This design was run with a modified .lib file in place of the original IHP SG13G2 PDK's. Gate delays, capacitances and power were changed (see the excerpt below), so these are not the results of the original IHP SG13G2. The PDK's .lef, .gds and wire RC files are unchanged.

## config.mk

```make
export PLATFORM = ihp-sg13g2
export DESIGN_NAME = vram_arbiter
export DESIGN_NICKNAME = d
export VERILOG_FILES = /design/src/rtl/vram_arbiter.sv
export SDC_FILE = /design/constraint.sdc
export NUM_CORES = 1
export LEC_CHECK = 0
export ABC_CLOCK_PERIOD_IN_PS = 5800
export BUFFER_PORTS_ARGS = -buffer_cell sg13g2_buf_2
export CAP_MARGIN = 20
export CELL_PAD_IN_SITES_DETAIL_PLACEMENT = 2
export CELL_PAD_IN_SITES_GLOBAL_PLACEMENT = 2
export CORE_UTILIZATION = 29
export DETAILED_ROUTE_END_ITERATION = 12
export LIB_FILES = /design/modified/sg13g2_stdcell_typ_1p20V_25C.lib
export PLACE_DENSITY_LB_ADDON = 0.1
export SYNTH_ARGS = -nofsm -noshare
export SYNTH_HDL_FRONTEND = slang
export SYNTH_SLANG_ARGS = --single-unit
```

## constraint.sdc

```tcl
create_clock -name clk -period 5.8 [get_ports clk]
set_input_delay 0.58 -clock clk [delete_from_list [all_inputs] [get_ports clk]]
set_output_delay 0.58 -clock clk [all_outputs]
set_load 0.01 [all_outputs]
```

## src/rtl/vram_arbiter.sv

```systemverilog
// Three-way arbiter (display > CPU/blitter) for one port of the video SRAM.
// Define VRAM_ARB_ROUND_ROBIN_EN to alternate CPU and blitter; otherwise the CPU has fixed priority.
module vram_arbiter #(
   parameter int D_WIDTH      = 8,
   parameter int A_WIDTH      = 15,
   parameter int STARVE_LIMIT = 15
) (
   input  logic               clk,
   input  logic               rst_async,
   input  logic               disp_req,
   input  logic [A_WIDTH-1:0] disp_addr,
   output logic               disp_gnt,
   output logic               disp_rvalid,
   output logic [D_WIDTH-1:0] disp_rdata,
   input  logic               cpu_req,
   input  logic               cpu_we,
   input  logic [A_WIDTH-1:0] cpu_addr,
   input  logic [D_WIDTH-1:0] cpu_wdata,
   output logic               cpu_gnt,
   output logic               cpu_rvalid,
   output logic [D_WIDTH-1:0] cpu_rdata,
   input  logic               blt_req,
   input  logic               blt_we,
   input  logic [A_WIDTH-1:0] blt_addr,
   input  logic [D_WIDTH-1:0] blt_wdata,
   output logic               blt_gnt,
   output logic               blt_rvalid,
   output logic [D_WIDTH-1:0] blt_rdata,
   output logic [A_WIDTH-1:0] sram_addr,
   output logic               sram_we,
   output logic [D_WIDTH-1:0] sram_wdata,
   input  logic [D_WIDTH-1:0] sram_rdata
);

   localparam logic [1:0] OWN_NONE = 2'd0;
   localparam logic [1:0] OWN_DISP = 2'd1;
   localparam logic [1:0] OWN_CPU  = 2'd2;
   localparam logic [1:0] OWN_BLT  = 2'd3;
   localparam logic [7:0] LIMIT    = 8'(STARVE_LIMIT);

   logic [7:0]         r_starve_cnt;
   logic [1:0]         r_owner;
   logic [D_WIDTH-1:0] r_disp_hold;
   logic [D_WIDTH-1:0] r_cpu_hold;
   logic [D_WIDTH-1:0] r_blt_hold;
   logic               w_other_req;
   logic               w_force;
   logic               w_cpu_pick;
   logic [1:0]         w_owner_nxt;

   assign w_other_req = cpu_req | blt_req;
   assign w_force     = (r_starve_cnt == LIMIT) && w_other_req;

`ifdef VRAM_ARB_ROUND_ROBIN_EN
   // Pointer value 0 prefers the CPU, 1 prefers the blitter.
   logic r_rr_ptr;

   assign w_cpu_pick = cpu_req && (!blt_req || (r_rr_ptr == 1'b0));

   // Round-robin pointer: hand preference to the requester that did not just win.
   always_ff @(posedge clk or posedge rst_async) begin
      if (rst_async) begin
         r_rr_ptr <= 1'b0;
      end else if (cpu_gnt) begin
         r_rr_ptr <= 1'b1;
      end else if (blt_gnt) begin
         r_rr_ptr <= 1'b0;
      end else begin
         r_rr_ptr <= r_rr_ptr;
      end
   end
`else
   assign w_cpu_pick = cpu_req;
`endif

   // Grant selection and SRAM port mux; grants are forced low while in reset.
   always_comb begin
      disp_gnt   = 1'b0;
      cpu_gnt    = 1'b0;
      blt_gnt    = 1'b0;
      sram_addr  = '0;
      sram_we    = 1'b0;
      sram_wdata = '0;
      if (rst_async) begin
         disp_gnt = 1'b0;
      end else if (disp_req && !w_force) begin
         disp_gnt  = 1'b1;
         sram_addr = disp_addr;
      end else if (w_cpu_pick) begin
         cpu_gnt    = 1'b1;
         sram_addr  = cpu_addr;
         sram_we    = cpu_we;
         sram_wdata = cpu_wdata;
      end else if (blt_req) begin
         blt_gnt    = 1'b1;
         sram_addr  = blt_addr;
         sram_we    = blt_we;
         sram_wdata = blt_wdata;
      end else begin
         sram_addr = '0;
      end
   end

   // Owner tag for the read being issued this cycle.
   always_comb begin
      w_owner_nxt = OWN_NONE;
      if (disp_gnt) begin
         w_owner_nxt = OWN_DISP;
      end else if (cpu_gnt && !cpu_we) begin
         w_owner_nxt = OWN_CPU;
      end else if (blt_gnt && !blt_we) begin
         w_owner_nxt = OWN_BLT;
      end else begin
         w_owner_nxt = OWN_NONE;
      end
   end

   // Starvation counter and read-return tag.
   always_ff @(posedge clk or posedge rst_async) begin
      if (rst_async) begin
         r_starve_cnt <= 8'd0;
         r_owner      <= OWN_NONE;
      end else begin
         r_owner <= w_owner_nxt;
         if (cpu_gnt || blt_gnt || !w_other_req) begin
            r_starve_cnt <= 8'd0;
         end else if (disp_gnt && (r_starve_cnt != 8'hFF)) begin
            r_starve_cnt <= r_starve_cnt + 8'd1;
         end else begin
            r_starve_cnt <= r_starve_cnt;
         end
      end
   end

   // Hold registers keep each requester's last returned word between reads.
   always_ff @(posedge clk or posedge rst_async) begin
      if (rst_async) begin
         r_disp_hold <= '0;
         r_cpu_hold  <= '0;
         r_blt_hold  <= '0;
      end else begin
         case (r_owner)
            OWN_DISP: r_disp_hold <= sram_rdata;
            OWN_CPU:  r_cpu_hold  <= sram_rdata;
            OWN_BLT:  r_blt_hold  <= sram_rdata;
            default:  r_disp_hold <= r_disp_hold;
         endcase
      end
   end

   assign disp_rvalid = (r_owner == OWN_DISP);
   assign cpu_rvalid  = (r_owner == OWN_CPU);
   assign blt_rvalid  = (r_owner == OWN_BLT);
   assign disp_rdata  = disp_rvalid ? sram_rdata : r_disp_hold;
   assign cpu_rdata   = cpu_rvalid  ? sram_rdata : r_cpu_hold;
   assign blt_rdata   = blt_rvalid  ? sram_rdata : r_blt_hold;

endmodule

```

## ihp-sg13g2_excerpts/config.mk

```make
# Some lines of ihp-sg13g2/config.mk
# The design's config.mk overrides what is set with ?=.
export DONT_USE_CELLS += \
sg13g2_lgcp_1 \
sg13g2_sighold \
sg13g2_slgcp_1 \
sg13g2_dfrbp_2
export MIN_ROUTING_LAYER    ?= Metal2
export MAX_ROUTING_LAYER    ?= Metal5
```

## ihp-sg13g2_excerpts/tech.lef

```lef
# Some lines of ihp-sg13g2/lef/sg13g2_tech.lef
LAYER Metal1
  TYPE ROUTING ;
  DIRECTION HORIZONTAL ;
  PITCH 0.42 ;
  WIDTH 0.16 ;
END Metal1
LAYER Metal2
  TYPE ROUTING ;
  DIRECTION VERTICAL ;
  PITCH 0.48 ;
  WIDTH 0.20 ;
END Metal2
LAYER Metal3
  TYPE ROUTING ;
  DIRECTION HORIZONTAL ;
  PITCH 0.42 ;
  WIDTH 0.20 ;
END Metal3
LAYER Metal4
  TYPE ROUTING ;
  DIRECTION VERTICAL ;
  PITCH 0.48 ;
  WIDTH 0.20 ;
END Metal4
LAYER Metal5
  TYPE ROUTING ;
  DIRECTION HORIZONTAL ;
  PITCH 0.42 ;
  WIDTH 0.20 ;
END Metal5
# Some lines of ihp-sg13g2/lef/sg13g2_stdcell.lef
SITE CoreSite
  CLASS CORE ;
  SIZE 0.48 BY 3.78 ;
END CoreSite
```

## ihp-sg13g2_excerpts/setRC.tcl

```tcl
# Some lines of ihp-sg13g2/setRC.tcl
# Resistance in kohm and capacitance in pF, per um of wire. Final timing uses extracted values instead.
set_layer_rc -layer Metal2 -resistance 2.53519E-03 -capacitance 1.69121E-04
set_layer_rc -layer Metal3 -resistance 1.54329E-03 -capacitance 1.82832E-04
set_layer_rc -layer Metal4 -resistance 6.31424E-04 -capacitance 1.66454E-04
set_layer_rc -layer Metal5 -resistance 6.84051E-04 -capacitance 8.57431E-05
set_wire_rc -signal -resistance 2.07259E-03 -capacitance 1.73072E-04
set_wire_rc -clock -resistance 2.48603E-03 -capacitance 1.44812E-04
```

## ihp-sg13g2_excerpts/modified/cells.lib

```liberty
/* modified .lib (not the original values) */
/* An excerpt, not the whole library; the values are the modified ones that the flow read. It holds,
   for a selection of cell families, the type with the most total area after synthesis (run 1). It
   also covers part of the worst setup path after synthesis (run 1). Delay tables are given for some
   arcs of that path, cut to the rows and columns near its slews and loads. The other tables are
   samples, cut to their first index points. Everything else is left out. */
/* /design/modified/sg13g2_stdcell_typ_1p20V_25C.lib (modified) */
library (sg13g2_stdcell_typ_1p20V_25C) {
  delay_model : table_lookup;
  capacitive_load_unit (1,pf);
  leakage_power_unit : "1pW";
  time_unit : "1ns";
  voltage_unit : "1V";
  nom_voltage : 1.2;
  power_lut_template (POWER_7x7ds1) {
    variable_1 : input_transition_time;
    variable_2 : total_output_net_capacitance;
  }
  lu_table_template (TIMING_DELAY_7x7ds1) {
    variable_1 : input_net_transition;
    variable_2 : total_output_net_capacitance;
  }
  power_lut_template (passive_POWER_7x1ds1) {
    variable_1 : input_transition_time;
  }
  cell (sg13g2_a22oi_1) {
    area : 10.8486;
    cell_leakage_power : 88.8736;
    pin (Y) {
      direction : "output";
      function : "!((A1*A2)+(B1*B2))";
      timing () {
        related_pin : "A1";
        timing_sense : negative_unate;
        timing_type : combinational;
        cell_rise (TIMING_DELAY_7x7ds1) {
          index_1 ("0.0186, 0.0966");
          index_2 ("0.001, 0.0234, 0.039");
          values ( \
            "0.0611051, 0.209671, 0.311587", \
            "0.0926916, 0.247307, 0.349645" \
          );
        }
      }
      internal_power () {
        related_pin : "B2";
        rise_power (POWER_7x7ds1) {
          index_1 ("0.0186, 0.0966");
          index_2 ("0.001, 0.0234, 0.039");
          values ( \
            "0.00315501, 0.00345293, 0.00343855", \
            "0.00283214, 0.00317724, 0.0032509" \
          );
        }
      }
    }
    pin (A1) {
      direction : "input";
      capacitance : 0.00394158;
      rise_capacitance : 0.00391232;
      fall_capacitance : 0.00397085;
    }
    pin (A2) {
      direction : "input";
      capacitance : 0.00393153;
      rise_capacitance : 0.00399677;
      fall_capacitance : 0.0038663;
    }
    pin (B1) {
      direction : "input";
      capacitance : 0.00385809;
      rise_capacitance : 0.00403231;
      fall_capacitance : 0.00368389;
    }
    pin (B2) {
      direction : "input";
      capacitance : 0.00382955;
      rise_capacitance : 0.00391006;
      fall_capacitance : 0.00374904;
    }
  }
  cell (sg13g2_and4_1) {
    area : 14.5152;
    cell_leakage_power : 186.848;
    pin (X) {
      direction : "output";
      function : "(A*B*C*D)";
      timing () {
        related_pin : "A";
        timing_sense : positive_unate;
        timing_type : combinational;
        cell_rise (TIMING_DELAY_7x7ds1) {
          index_1 ("0.0186, 0.0966, 0.174");
          index_2 ("0.001, 0.0234");
          values ( \
            "0.182053, 0.31464", \
            "0.230176, 0.363861", \
            "0.26948, 0.404632" \
          );
        }
      }
    }
    pin (A) {
      direction : "input";
      capacitance : 0.00282003;
      rise_capacitance : 0.00280412;
      fall_capacitance : 0.00283594;
    }
    pin (B) {
      direction : "input";
      capacitance : 0.00296999;
      rise_capacitance : 0.00301101;
      fall_capacitance : 0.00292896;
    }
    pin (C) {
      direction : "input";
      capacitance : 0.00296452;
      rise_capacitance : 0.00301661;
      fall_capacitance : 0.00291242;
    }
    pin (D) {
      direction : "input";
      capacitance : 0.00297399;
      rise_capacitance : 0.00303732;
      fall_capacitance : 0.00291064;
    }
  }
  cell (sg13g2_buf_1) {
    area : 7.2576;
    cell_leakage_power : 71.7061;
    pin (X) {
      direction : "output";
      function : "A";
    }
    pin (A) {
      direction : "input";
      capacitance : 0.00262553;
      rise_capacitance : 0.00265957;
      fall_capacitance : 0.0025915;
    }
  }
  cell (sg13g2_buf_2) {
    area : 9.072;
    pin (X) {
      direction : "output";
      function : "A";
      timing () {
        related_pin : "A";
        timing_sense : positive_unate;
        timing_type : combinational;
        cell_fall (TIMING_DELAY_7x7ds1) {
          index_1 ("0.3294, 0.6408");
          index_2 ("0.001, 0.0468");
          values ( \
            "0.191994, 0.278153", \
            "0.248458, 0.345407" \
          );
        }
      }
    }
    pin (A) {
      direction : "input";
      capacitance : 0.00303834;
      rise_capacitance : 0.00308908;
      fall_capacitance : 0.0029876;
    }
  }
  cell (sg13g2_dfrbpq_1) {
    area : 48.9888;
    cell_leakage_power : 316.52;
    pin (Q) {
      direction : "output";
      function : "IQ";
      timing () {
        related_pin : "CLK";
        timing_sense : non_unate;
        timing_type : rising_edge;
        cell_rise (TIMING_DELAY_7x7ds1) {
          index_1 ("0.0186, 0.0966");
          index_2 ("0.001, 0.0234, 0.039");
          values ( \
            "0.306372, 0.43425, 0.519149", \
            "0.380011, 0.509016, 0.594143" \
          );
        }
      }
    }
    pin (CLK) {
      direction : "input";
      capacitance : 0.00252041;
      rise_capacitance : 0.00270211;
      fall_capacitance : 0.00230842;
      internal_power () {
        rise_power (passive_POWER_7x1ds1) {
          index_1 ("0.0186, 0.0966");
          values ( \
            "0.0122619, 0.0118332" \
          );
        }
      }
    }
    pin (D) {
      direction : "input";
      capacitance : 0.00129185;
      rise_capacitance : 0.00128267;
      fall_capacitance : 0.00130105;
    }
    pin (RESET_B) {
      direction : "input";
      capacitance : 0.00462886;
      rise_capacitance : 0.0046379;
      fall_capacitance : 0.00462133;
    }
    ff (IQ,IQN) {
      clear : "RESET_B'";
      clocked_on : "CLK";
      next_state : "D";
    }
  }
  cell (sg13g2_inv_1) {
    area : 5.4432;
    cell_leakage_power : 72.4537;
    pin (Y) {
      direction : "output";
      function : "!(A)";
      timing () {
        related_pin : "A";
        timing_sense : negative_unate;
        timing_type : combinational;
        cell_rise (TIMING_DELAY_7x7ds1) {
          index_1 ("0.0186, 0.0966, 0.174");
          index_2 ("0.0648, 0.108, 0.18");
          values ( \
            "0.393045, 0.628243, 1.0208", \
            "0.480583, 0.715993, 1.11019", \
            "0.563327, 0.799534, 1.19169" \
          );
        }
      }
    }
    pin (A) {
      direction : "input";
      capacitance : 0.00375636;
      rise_capacitance : 0.00382415;
      fall_capacitance : 0.00368858;
    }
  }
  cell (sg13g2_mux2_1) {
    area : 18.144;
    cell_leakage_power : 157.657;
    pin (X) {
      direction : "output";
      function : "(!S*A0)+(S*A1)";
      timing () {
        related_pin : "A0";
        timing_sense : positive_unate;
        timing_type : combinational;
        cell_rise (TIMING_DELAY_7x7ds1) {
          index_1 ("0.0186, 0.0966, 0.174");
          index_2 ("0.001, 0.0234, 0.039");
          values ( \
            "0.0855388, 0.162, 0.210062", \
            "0.12399, 0.200812, 0.248977", \
            "0.150155, 0.227944, 0.276265" \
          );
        }
      }
      internal_power () {
        related_pin : "S";
        rise_power (POWER_7x7ds1) {
          index_1 ("0.0186, 0.0966");
          index_2 ("0.001, 0.0234");
          values ( \
            "0.0159751, 0.016645", \
            "0.0158144, 0.0164502" \
          );
        }
      }
    }
    pin (A0) {
      direction : "input";
      capacitance : 0.0035313;
      rise_capacitance : 0.00358522;
      fall_capacitance : 0.00347736;
    }
    pin (A1) {
      direction : "input";
      capacitance : 0.00366345;
      rise_capacitance : 0.00371716;
      fall_capacitance : 0.00360975;
    }
    pin (S) {
      direction : "input";
      capacitance : 0.00641389;
      rise_capacitance : 0.00647267;
      fall_capacitance : 0.00635512;
    }
  }
  cell (sg13g2_nand2_1) {
    area : 7.2576;
    cell_leakage_power : 73.121;
    pin (Y) {
      direction : "output";
      function : "!(A*B)";
      timing () {
        related_pin : "A";
        timing_sense : negative_unate;
        timing_type : combinational;
        cell_fall (TIMING_DELAY_7x7ds1) {
          index_1 ("0.6408, 1.263, 2.5074");
          index_2 ("0.001, 0.0234");
          values ( \
            "0.203487, 0.638683", \
            "0.268697, 0.861704", \
            "0.360169, 1.16067" \
          );
        }
      }
    }
    pin (A) {
      direction : "input";
      capacitance : 0.00268391;
      rise_capacitance : 0.00272271;
      fall_capacitance : 0.00264512;
    }
    pin (B) {
      direction : "input";
      capacitance : 0.00276965;
      rise_capacitance : 0.00287931;
      fall_capacitance : 0.00265999;
    }
  }
  cell (sg13g2_nor2_1) {
    area : 7.2576;
    cell_leakage_power : 72.1434;
    pin (Y) {
      direction : "output";
      function : "!(A+B)";
      timing () {
        related_pin : "A";
        timing_sense : negative_unate;
        timing_type : combinational;
        cell_rise (TIMING_DELAY_7x7ds1) {
          index_1 ("0.0186, 0.0966, 0.174");
          index_2 ("0.001, 0.0234, 0.039");
          values ( \
            "0.0629219, 0.259375, 0.394044", \
            "0.0984159, 0.30606, 0.441182", \
            "0.117702, 0.346794, 0.483639" \
          );
        }
      }
    }
    pin (A) {
      direction : "input";
      capacitance : 0.00340556;
      rise_capacitance : 0.00337364;
      fall_capacitance : 0.00343748;
    }
    pin (B) {
      direction : "input";
      capacitance : 0.00326935;
      rise_capacitance : 0.0033519;
      fall_capacitance : 0.00318678;
    }
  }
  cell (sg13g2_o21ai_1) {
    area : 9.072;
    cell_leakage_power : 138.038;
    pin (Y) {
      direction : "output";
      function : "!((A1+A2)*B1)";
      timing () {
        related_pin : "A1";
        timing_sense : negative_unate;
        timing_type : combinational;
        cell_rise (TIMING_DELAY_7x7ds1) {
          index_1 ("0.0186, 0.0966, 0.174, 0.3294");
          index_2 ("0.001, 0.0234");
          values ( \
            "0.114967, 0.384638", \
            "0.163999, 0.440375", \
            "0.19588, 0.488076", \
            "0.24111, 0.575376" \
          );
        }
      }
    }
    pin (A1) {
      direction : "input";
      capacitance : 0.00418072;
      rise_capacitance : 0.00429558;
      fall_capacitance : 0.00406586;
    }
    pin (A2) {
      direction : "input";
      capacitance : 0.00414234;
      rise_capacitance : 0.00437415;
      fall_capacitance : 0.00391054;
    }
    pin (B1) {
      direction : "input";
      capacitance : 0.00397994;
      rise_capacitance : 0.00409153;
      fall_capacitance : 0.00386835;
    }
  }
  cell (sg13g2_or2_1) {
    area : 9.072;
    cell_leakage_power : 87.3202;
    pin (X) {
      direction : "output";
      function : "(A+B)";
      timing () {
        related_pin : "A";
        timing_sense : positive_unate;
        timing_type : combinational;
        cell_rise (TIMING_DELAY_7x7ds1) {
          index_1 ("0.0186, 0.0966");
          index_2 ("0.001, 0.0234");
          values ( \
            "0.0580577, 0.126011", \
            "0.0963363, 0.164829" \
          );
        }
      }
    }
    pin (A) {
      direction : "input";
      capacitance : 0.00274031;
      rise_capacitance : 0.00272982;
      fall_capacitance : 0.00275079;
    }
    pin (B) {
      direction : "input";
      capacitance : 0.0025498;
      rise_capacitance : 0.00260735;
      fall_capacitance : 0.00249225;
    }
  }
  cell (sg13g2_xor2_1) {
    area : 14.5152;
    cell_leakage_power : 173.728;
    pin (X) {
      direction : "output";
      function : "(A^B)";
      timing () {
        related_pin : "A";
        timing_sense : non_unate;
        timing_type : combinational;
        cell_rise (TIMING_DELAY_7x7ds1) {
          index_1 ("0.0186, 0.0966, 0.174");
          index_2 ("0.001, 0.0234, 0.039");
          values ( \
            "0.0751695, 0.244054, 0.359722", \
            "0.111795, 0.286422, 0.402467", \
            "0.134208, 0.322086, 0.439103" \
          );
        }
      }
    }
    pin (A) {
      direction : "input";
      capacitance : 0.0063198;
      rise_capacitance : 0.00639502;
      fall_capacitance : 0.00624457;
    }
    pin (B) {
      direction : "input";
      capacitance : 0.00564917;
      rise_capacitance : 0.00573845;
      fall_capacitance : 0.0055599;
    }
  }
}
```

(results with the modified .lib)
=== The excerpt's cells in the synthesized netlist (run 1) ===
{| class="wikitable"
|+ Cells by type
! library cell !! count !! total area (um^2)
|-
| dfrbpq_1 || 34 || 1665.6
|-
| mux2_1 || 24 || 435.5
|-
| a22oi_1 || 22 || 238.7
|-
| o21ai_1 || 17 || 154.2
|-
| nor2_1 || 13 || 94.3
|-
| nand2_1 || 12 || 87.1
|-
| buf_1 || 10 || 72.6
|-
| inv_1 || 9 || 49.0
|-
| and4_1 || 3 || 43.5
|-
| buf_2 || 2 || 18.1
|-
| or2_1 || 2 || 18.1
|-
| xor2_1 || 1 || 14.5
|-
| types not in the excerpt (17) || 54 || 604.2
|-
| all cells || 203 || 3495.5
|}

=== Worst setup path after synthesis (run 1), arc by arc ===
No wires, ideal clock.

* Path kind: input to output
* Arrival at the input port: 0.5800 ns

{| class="wikitable"
|+ Arcs
! library cell !! pins !! edges !! input slew (ns) !! output load (pF) !! cell delay (ns) !! output arrival (ns)
|-
| inv_1 || A to Y || fall to rise || 0.0000 || 0.1672 || 0.9299 || 1.5099
|-
| nand2_1 || A to Y || rise to fall || 1.3360 || 0.0056 || 0.3978 || 1.9077
|-
| buf_2 || A to X || fall to fall || 0.3722 || 0.0407 || 0.2756 || 2.1834
|-
| o21ai_1 || A1 to Y || fall to rise || 0.1008 || 0.0100 || 0.2771 || 2.4605
|}

* Data arrival time: 2.4605 ns
* Required time: 5.2200 ns
* Path slack: 2.7595 ns

(results with the modified .lib)
==> reports/qor.yml, run 1 <==
endpoint_kind: "output port"
min_period_over_period_pct: 55.1
antennaDiodeCount: 0
num_tap_cells: 0
floorplan.initialDensity_pct: 30.2
layoutNonFillerInstCount: 352
maxSlewViolCount: 0
postLayoutCoreUtil_pct: 41.8
grt_remaining_overflow: 0
min_delay_path_depth: 1
root_buffer: "sg13g2_buf_4"
r2r.worst_path.cells: 6
port_buffers: 129
p_per_area_nw_per_um2: 146
final_common_cell: "sg13g2_buf_2"
synth_nets: 279
switching_share_pct: 18.1
max-clock-path-buffers: 2
floorplan.die.height_um: 145
detailroute.via_count: 1947
clock-skew-final_ns: 0.00880
numPlacedInstances: 337
finalInstanceArea_sq_um: 4840
drt_iter0_markers: 67
ys_types: 29
required_time_of_the_critical_path_ns: 5.22
grt_pass1_vias: 2345
number_of_placement_rows: 28
fillers: 796
dieArea_sq_um: 21000
vias_per_cell: 5.53
synth.ff_latch_count: 34
share_clk_of_total_power_pct: 19.9
cts_setup_buffers: 0
area_used_by_multi_input_combinational_logic_sq_um: 1640
fin_nets: 424
min_period_ns: 3.20
post_synth_instance_area_sq_um: 3500
io_pins: 130
drive_gt1_share_pct: 42.3
crit_arrival_ns: 2.62
finalHoldWorstSlack_ns: 0.556
firstDrtPassIters: 4
hold_violations: 0
tritoncts.num_buffers: 9
postPlaceCellArea_sq_um: 4670
pwr-share-comb_pct: 21.9
intPower_mw: 0.579
dp.final_hpwl_um: 9320
rsz_0062_raised_after_global_routing: "false"
critical_path.max_fanout: 8
fraction_of_the_yosys_area_taken_by_sequential_cells_pct: 47.7
remaining_drc_errors: 0
wl_per_cell_um: 31.0
die_width_um: 145
pre_cts_slack_ns: 2.85
startpoint_type: "flip-flop"
power.static_leakage_nw: 341
setup_viol: 0
number_of_clock_sinks: 34
synthToLayoutAreaGrowth_pct: 38.5
clock_tree_from_tritoncts: "done"
timing.setup.tns_ns: 0
cts.clk_slew.worst_paths_ns: 0.05
first_pass_grt_wire_length_um: 16800
p_seq_share_pct: 58.2
timing.fmax_mhz: 313
clkLatencyLatePin_ns: 0.29
grt_antenna_before_repair: 0
final_cell_mix: "sg13g2_buf_2 (129), sg13g2_dfrbpq_1 (34), sg13g2_buf_1 (25)"
place_congestion: 0.585
layout_setup_ws_ns: 2.60
worstHoldPathType: "reg -> reg"
routed_wirelength_um: 10900
core_sq_um: 11600
grt_max_degree: 9
h-tree-depth: 3
final_antenna_net_count: 0
post-layout-total-power_mw: 0.707
storage_cell_area_sq_um: 1670
groute.usage.overall_pct: 7.19
worst-slew-pin-transition_ns: 0.537
max-cap-violations: 0
cts-resized-gates: 0
hold_fix_buffers_at_cts: 0
pins_over_their_fanout_limit: 0
vdd_ir_drop_max_v: 0.00139
synth.avg_cell_area_sq_um: 17.2
status: "finished, final reports clean"
setup.worst_path.class: "reg -> out"
max_slew_margin_pct: 78.6
p_switching_mw: 0.128
synth.yosys.warnings: 1
syn_inst: 203
logic make-up (layout without fill, tap and decap cells):
logic type	count (synthesis)	count (layout)	synth area share [%]
mux	24	24	12.5
xor+xnor	1	1	0.415
flops	34	34	47.7
simple gates	66	66	17.8
buf+inv	23	172	5.35
compound gates	55	55	16.4
power groups by stage:
stage	clock network [mW]	registers, mW	logic, mW
2_1_floorplan	0	0.415	0.0776
3_3_place_gp	0	0.415	0.155
3_5_place_dp	0	0.417	0.157
4_1_cts	0.145	0.412	0.158
5_1_grt	0.157	0.414	0.168
6_report	0.141	0.412	0.155
flip-flops by register name (all words and copies together), names as in the netlist:
signal / count
r_cpu_hold: 8
r_starve_cnt: 8
r_owner: 2
r_disp_hold: 8
r_blt_hold: 8
cell type report:
cell class                      count  area share, %
Clock buffer                       15           3.60
Sequential cell                    34           34.4
Inverter                            9           1.01
Timing Repair Buffer              148           27.0
Multi-Input combinational cell    146           34.0
layer usage:
layer | GRT usage, % | share of wire, % | routed length, um | vias up
Metal2 | 16.1 | 49 | 5320 | 892
Metal5 | 0 | 0 | 0 | -
Metal1 | - | - | - | 1049
Metal3 | 13.0 | 51 | 5600 | 6
Metal4 | 0 | 0.12 | 13 | 0
worst max-delay path, cell delays in order, from the launching register on:
cell and delay, ns:
sg13g2_dfrbpq_1 0.47, sg13g2_nor4_2 0.37, sg13g2_nand3b_1 0.44, sg13g2_and2_2 0.37, sg13g2_buf_1 0.26, sg13g2_nand2_2 0.14
sg13g2_o21ai_1 0.13, sg13g2_buf_2 0.15
path summary, 6_finish.rpt:
| check | from | endpoint | slack (ns) |
|---|---|---|---|
| hold reg to reg | r_disp_hold[3] | r_disp_hold[3] | 0.56 |
| max in group asynchronous | rst_async | r_disp_hold[1] | 4.02 |
| setup / recovery | r_starve_cnt[4] | sram_addr[1] | 2.60 |
| setup reg to reg | r_starve_cnt[0] | r_starve_cnt[4] | 3.39 |
| min in group asynchronous | rst_async | r_blt_hold[5] | 1.15 |
| hold / removal | r_disp_hold[3] | r_disp_hold[3] | 0.56 |
Yosys cell counts:
master,count,share of area [%]
sg13g2_nand2_1,12,2.5
sg13g2_nor4_2,1,0.62
sg13g2_and2_1,4,1.0
sg13g2_nand2_2,8,2.5
sg13g2_inv_1,9,1.4
sg13g2_buf_2,2,0.52
sg13g2_a221oi_1,3,1.2
sg13g2_nand3b_1,3,1.1
sg13g2_xor2_1,1,0.42
sg13g2_a21oi_1,8,2.1
sg13g2_nand4_1,1,0.31
sg13g2_or4_1,1,0.42
sg13g2_o21ai_1,17,4.4
sg13g2_dfrbpq_1,34,48
sg13g2_nand3_1,2,0.52
sg13g2_nor2_1,13,2.7
sg13g2_or2_1,2,0.52
sg13g2_a21o_1,5,1.8
sg13g2_nor4_1,1,0.31
sg13g2_buf_8,2,1.3
sg13g2_nand2b_1,5,1.3
sg13g2_a22oi_1,22,6.8
sg13g2_nor2_2,1,0.31
sg13g2_nor2b_1,2,0.52
sg13g2_and4_1,3,1.2
sg13g2_nor3_1,6,1.6
sg13g2_and2_2,1,0.31
sg13g2_mux2_1,24,12
sg13g2_buf_1,10,2.1
No activity file was read; power rests on OpenSTA's default activity.
==> run 2, diff against run 1 <==
ABC_AREA = 1   (was default)
ABC_CLOCK_PERIOD_IN_PS = 2820   (was 5800)
CORE_UTILIZATION = 23   (was 29)
clock period = 2.82 ns   (was 5.8 ns; I/O delays follow)
(results with the modified .lib)
==> reports/qor.yml, run 2 <==
place_congestion: 0.605
detailroute.via_count: 2195
drt_iter0_markers: 76
crit_arrival_ns: 2.33
grt_remaining_overflow: 0
floorplan.initialDensity_pct: 23.7
vias_per_cell: 5.15
num_tap_cells: 0
synth_nets: 336
area_used_by_multi_input_combinational_logic_sq_um: 1630
cell_occurring_most_often_along_the_worst_timing_path: "sg13g2_nand2_1"
postLayoutCoreUtil_pct: 33.8
vdd_ir_drop_max_v: 0.00344
synth_top_cell_area_share_pct: 46.6
max_slew_margin_pct: 79.5
floorplan.die.height_um: 160
synthToLayoutAreaGrowth_pct: 42.3
cts.clk_slew.worst_paths_ns: 0.05
numPlacedInstances: 405
fraction_of_the_yosys_area_taken_by_sequential_cells_pct: 46.6
first_pass_grt_wire_length_um: 18100
max-clock-path-buffers: 2
post-layout-total-power_mw: 1.39
yosysTopAreaCell: "sg13g2_dfrbpq_1"
max-cap-violations: 0
crit_buf_inv: 2
remaining_drc_errors: 0
crit_start: "r_starve_cnt[6]"
synth.ff_latch_count: 34
die_width_um: 160
startpoint_type: "flip-flop"
slowest_stage: "sg13g2_dfrbpq_1"
tritoncts.num_buffers: 9
p_per_area_nw_per_um2: 273
status: "finished, final reports clean"
dp.final_hpwl_um: 9860
fin_nets: 498
rsz_0062_raised_after_global_routing: "false"
fillers: 1119
storage_cell_area_sq_um: 1670
maxSlewViolCount: 0
groute.usage.overall_pct: 6.31
root_buffer: "sg13g2_buf_4"
critical-path-top-delay-family: "simple AND/OR/NAND/NOR gates"
layout_setup_ws_ns: 0.211
cpPeakStageDelay_ns: 0.43
synth.avg_cell_area_sq_um: 13.7
grt_pass1_vias: 2574
number_of_placement_rows: 32
post_synth_most_frequent_cells: "sg13g2_a21oi_1 (46), sg13g2_nand2_1 (41), sg13g2_inv_1 (38)"
final_common_cell: "sg13g2_buf_2"
setup_viol: 0
pins_over_their_fanout_limit: 0
post_synth_instance_area_sq_um: 3570
dieArea_sq_um: 25500
io_pins: 130
endpoint_kind: "output port"
grt_antenna_before_repair: 0
timing.hold.worst.start: "cpu_we"
synth_flop_cell: "sg13g2_dfrbpq_1"
routed_wirelength_um: 11600
clkLatencyLatePin_ns: 0.30
wl_per_cell_um: 27.3
number_of_clock_sinks: 34
timing.fmax_mhz: 383
firstDrtPassIters: 4
synth.yosys.warnings: 1
required_time_of_the_critical_path_ns: 2.54
ys_types: 21
critical_path.max_fanout: 7
layoutNonFillerInstCount: 426
antennaDiodeCount: 0
setup.worst_path.class: "reg -> out"
path_cells: "or2_1, nor3_1, a21oi_2, nor3_2, buf_1, nand2_1, nand2_1, buf_2"
synth.area.top_cells: "sg13g2_dfrbpq_1 (47%), sg13g2_a21oi_1 (12%), sg13g2_nand2_1 (8.3%)"
min_period_over_period_pct: 92.5
pre_cts_slack_ns: 0.289
syn_inst: 260
clock_tree_from_tritoncts: "done"
worst_r2r_startpoint: "r_starve_cnt[6]"
power.static_leakage_nw: 490
final_antenna_net_count: 0
clock-skew-final_ns: 0.00411
hold_violations: 0
core_sq_um: 15000
timing.setup.tns_ns: 0
final_cell_mix: "sg13g2_buf_2 (132), sg13g2_a21oi_1 (46), sg13g2_nand2_1 (41)"
most_repeated_cell_in_the_gate_level_netlist_after_synthesis: "sg13g2_a21oi_1"
port_buffers: 129
min_period_ns: 2.61
drive_gt1_share_pct: 36.2
worstHoldPathType: "in -> reg"
grt_max_degree: 9
worst-slew-pin-transition_ns: 0.514
hold_fix_buffers_at_cts: 0
h-tree-depth: 3
==> run 2: cell types whose count changed after synthesis, sizes merged, moves of 6 or more <==
cell / before / now
inv: 9 / 39
or3: 0 / 6
nor2: 14 / 33
a21oi: 8 / 47
buf: 14 / 8
nand2: 20 / 44
nor3: 6 / 14
o21ai: 17 / 11
a22oi: 22 / 6
mux2: 24 / 0
==> run 2: path summary, 6_finish.rpt <==
check / end / depth (start not counted) / slack (ns)
setup / recovery: sram_addr[13] / 8 / 0.21
hold / removal: r_owner[1] / 2 / 0.24
setup reg to reg: r_starve_cnt[6] / 9 / 0.63
hold reg to reg: r_blt_hold[5] / 2 / 0.59
max in group asynchronous: r_disp_hold[6] / 5 / 1.36
min in group asynchronous: r_starve_cnt[2] / 3 / 0.80
==> run 2: logic make-up after synthesis <==
kind of cell	synth area share, %
XOR/XNOR	2.44
AND/OR/NAND/NOR	26.5
flip-flops	46.6
buffers and inverters	7.72
AO/OA/AOI/OAI	16.7
==> run 2: per-layer routing <==
metal	vias to the layer above	GRT usage (%)	routed length, um	part of all wire, %
Metal1	1204	-	-	-
Metal2	987	14.3	5710	49
Metal3	4	11.2	5910	51
Metal4	0	0	15	0.13
Metal5	-	0	0	0
==> run 2: power breakdown <==
part | total (mW) | switching (mW) | internal (mW)
sequential | 0.823 | 0.0149 | 0.808
clock | 0.295 | 0.118 | 0.176
combinational | 0.272 | 0.139 | 0.133
==> run 2: cell type report <==
| class | count | area share (%) |
|---|---|---|
| Clock buffer | 15 | 3.43 |
| Inverter | 39 | 4.32 |
| Multi-Input combinational cell | 179 | 32.1 |
| Sequential cell | 34 | 32.8 |
| Timing Repair Buffer | 159 | 27.4 |
==> run 2: per-stage QoR <==
stage / hold slack [ns] / area, sq um
floorplan: 0.444 / 3570
global placement: 0.554 / 4860
detailed placement: 0.565 / 4860
CTS: 0.247 / 5060
global route: 0.252 / 5080
finish: 0.243 / 5080
==> run 2: repair_timing <==
item | CTS | global route
resized for setup | 1 | 2
gates cloned | 0 | 0
setup buffers | 4 | 2
setup endpoints to repair | 13 | 22
pin swaps | 3 | 2
==> run 3, diff against run 2 <==
RECOVER_POWER = 25   (was default)
(results with the modified .lib)
==> reports/qor.yml, run 3 (synthesized netlist as in run 2, its figures left out) <==
finalHoldWorstSlack_ns: 0.243
p_per_area_nw_per_um2: 274
io_pins: 130
max_slew_margin_pct: 79.5
pwr-share-comb_pct: 19.5
final_antenna_net_count: 0
postPlaceCellArea_sq_um: 4860
synthToLayoutAreaGrowth_pct: 42.3
grt_remaining_overflow: 0
cts.clk_slew.worst_paths_ns: 0.05
routed_wirelength_um: 11600
dieArea_sq_um: 25500
max-clock-path-buffers: 2
number_of_clock_sinks: 34
p_seq_share_pct: 59.2
timing.fmax_mhz: 383
drive_gt1_share_pct: 35.9
core_sq_um: 15000
crit_start: "r_starve_cnt[6]"
cpPeakStageDelay_ns: 0.43
final_cell_mix: "sg13g2_buf_2 (131), sg13g2_a21oi_1 (46), sg13g2_nand2_1 (41)"
r2r.worst_path.cells: 9
place_congestion: 0.605
die_width_um: 160
rsz_0062_raised_after_global_routing: "false"
setup_viol: 0
hold_fix_buffers_at_cts: 0
share_clk_of_total_power_pct: 21.2
fillers: 1120
required_time_of_the_critical_path_ns: 2.54
min_period_over_period_pct: 92.5
path_cells: "or2_1, nor3_1, a21oi_2, nor3_2, buf_1, nand2_1, nand2_1, buf_2"
maxSlewViolCount: 0
cell_occurring_most_often_along_the_worst_timing_path: "sg13g2_nand2_1"
detailroute.via_count: 2193
min_period_ns: 2.61
final_common_cell: "sg13g2_buf_2"
tritoncts.num_buffers: 9
intPower_mw: 1.12
grt_pass1_vias: 2574
worst-slew-pin-transition_ns: 0.514
drt_iter0_markers: 79
wl_per_cell_um: 27.3
floorplan.initialDensity_pct: 23.7
hold_violations: 0
remaining_drc_errors: 0
clock-skew-final_ns: 0.00411
worstHoldPathType: "in -> reg"
vdd_ir_drop_max_v: 0.00344
r2r-end: "r_starve_cnt[6]"
vias_per_cell: 5.15
fin_nets: 498
number_of_placement_rows: 32
hold-path-endpoint: "r_owner[1]"
p_switching_mw: 0.272
max-cap-violations: 0
crit_arrival_ns: 2.33
setup.worst_path.class: "reg -> out"
floorplan.die.height_um: 160
critical_path.max_fanout: 7
antennaDiodeCount: 0
min_delay_path_depth: 2
switching_share_pct: 19.6
groute.usage.overall_pct: 6.31
grt_max_degree: 9
dp.final_hpwl_um: 9860
clkLatencyLatePin_ns: 0.30
timing.setup.tns_ns: 0
firstDrtPassIters: 4
startpoint_type: "flip-flop"
finalInstanceArea_sq_um: 5080
endpoint_kind: "output port"
first_pass_grt_wire_length_um: 18100
num_tap_cells: 0
timing.hold.worst.start: "cpu_we"
power.static_leakage_nw: 490
worst_r2r_startpoint: "r_starve_cnt[6]"
grt_antenna_before_repair: 0
worst-r2r-setup-slack_ns: 0.63
clock_tree_from_tritoncts: "done"
h-tree-depth: 3
pins_over_their_fanout_limit: 0
root_buffer: "sg13g2_buf_4"
port_buffers: 129
slowest_stage: "sg13g2_dfrbpq_1"
status: "finished, final reports clean"
## run 3: changes by cell type in the layout (fill, tap and decap cells not counted)
| cell | before | now |
|---|---|---|
| sg13g2_buf_2 | 132 | 131 |
| sg13g2_buf_1 | 33 | 34 |
## run 3: worst max-delay path, delay by kind of cell (launching register included)
family / cells / cell delay, ns
AND/OR/NAND/NOR: 5 / 0.97
AO/OA/AOI/OAI: 1 / 0.19
buffers and inverters: 2 / 0.43
flip-flops: 1 / 0.43
## run 3: cell type report
cell class	instances	area (sq um)	area share (%)
Clock buffer	15	174	3.43
Inverter	39	220	4.32
Multi-Input combinational cell	179	1630	32.1
Sequential cell	34	1670	32.8
Timing Repair Buffer	159	1390	27.4
## run 3: how the worst max path moves through the flow
stage	to	slack, ns	cells after the start
finish	sram_addr[13]	0.21	8
global route	sram_addr[10]	0.004	9
CTS	sram_wdata[4]	0.008	8
detailed placement	sram_wdata[5]	0.29	8
global placement	sram_wdata[7]	0.41	8
floorplan	r_starve_cnt[2]	0.23	5
## run 3: routing by layer
metal   routed length [um]  share of wire [%]  GRT usage, %
Metal3                5910                 51          11.2
Metal4                  15               0.13             0
Metal5                   0                  0             0
Metal2                5710                 49          14.3
## run 3: power groups by stage
stage               clock network, mW  logic [mW]  registers (mW)
finish                          0.295       0.271           0.823
global route                    0.326       0.304           0.828
CTS                             0.305       0.279           0.823
detailed placement                  0       0.275           0.833
global placement                    0       0.271           0.831
floorplan                           0       0.116           0.830
## run 3: metrics by stage
step                std cells  utilization, %  power (mW)  setup slack [ns]
floorplan                 260               -       0.946             0.231
global placement          405            32.3        1.10             0.405
detailed placement        405            32.3        1.11             0.289
CTS                       424            33.7        1.41           0.00792
global route              426            33.8        1.46           0.00356
finish                    426            33.8        1.39             0.211
## run 3: what timing repair did
item / 4_1_cts / 5_1_grt
setup buffers: 4 / 2
pin swaps: 3 / 2
gates resized for setup: 1 / 2
setup endpoints to repair: 13 / 22
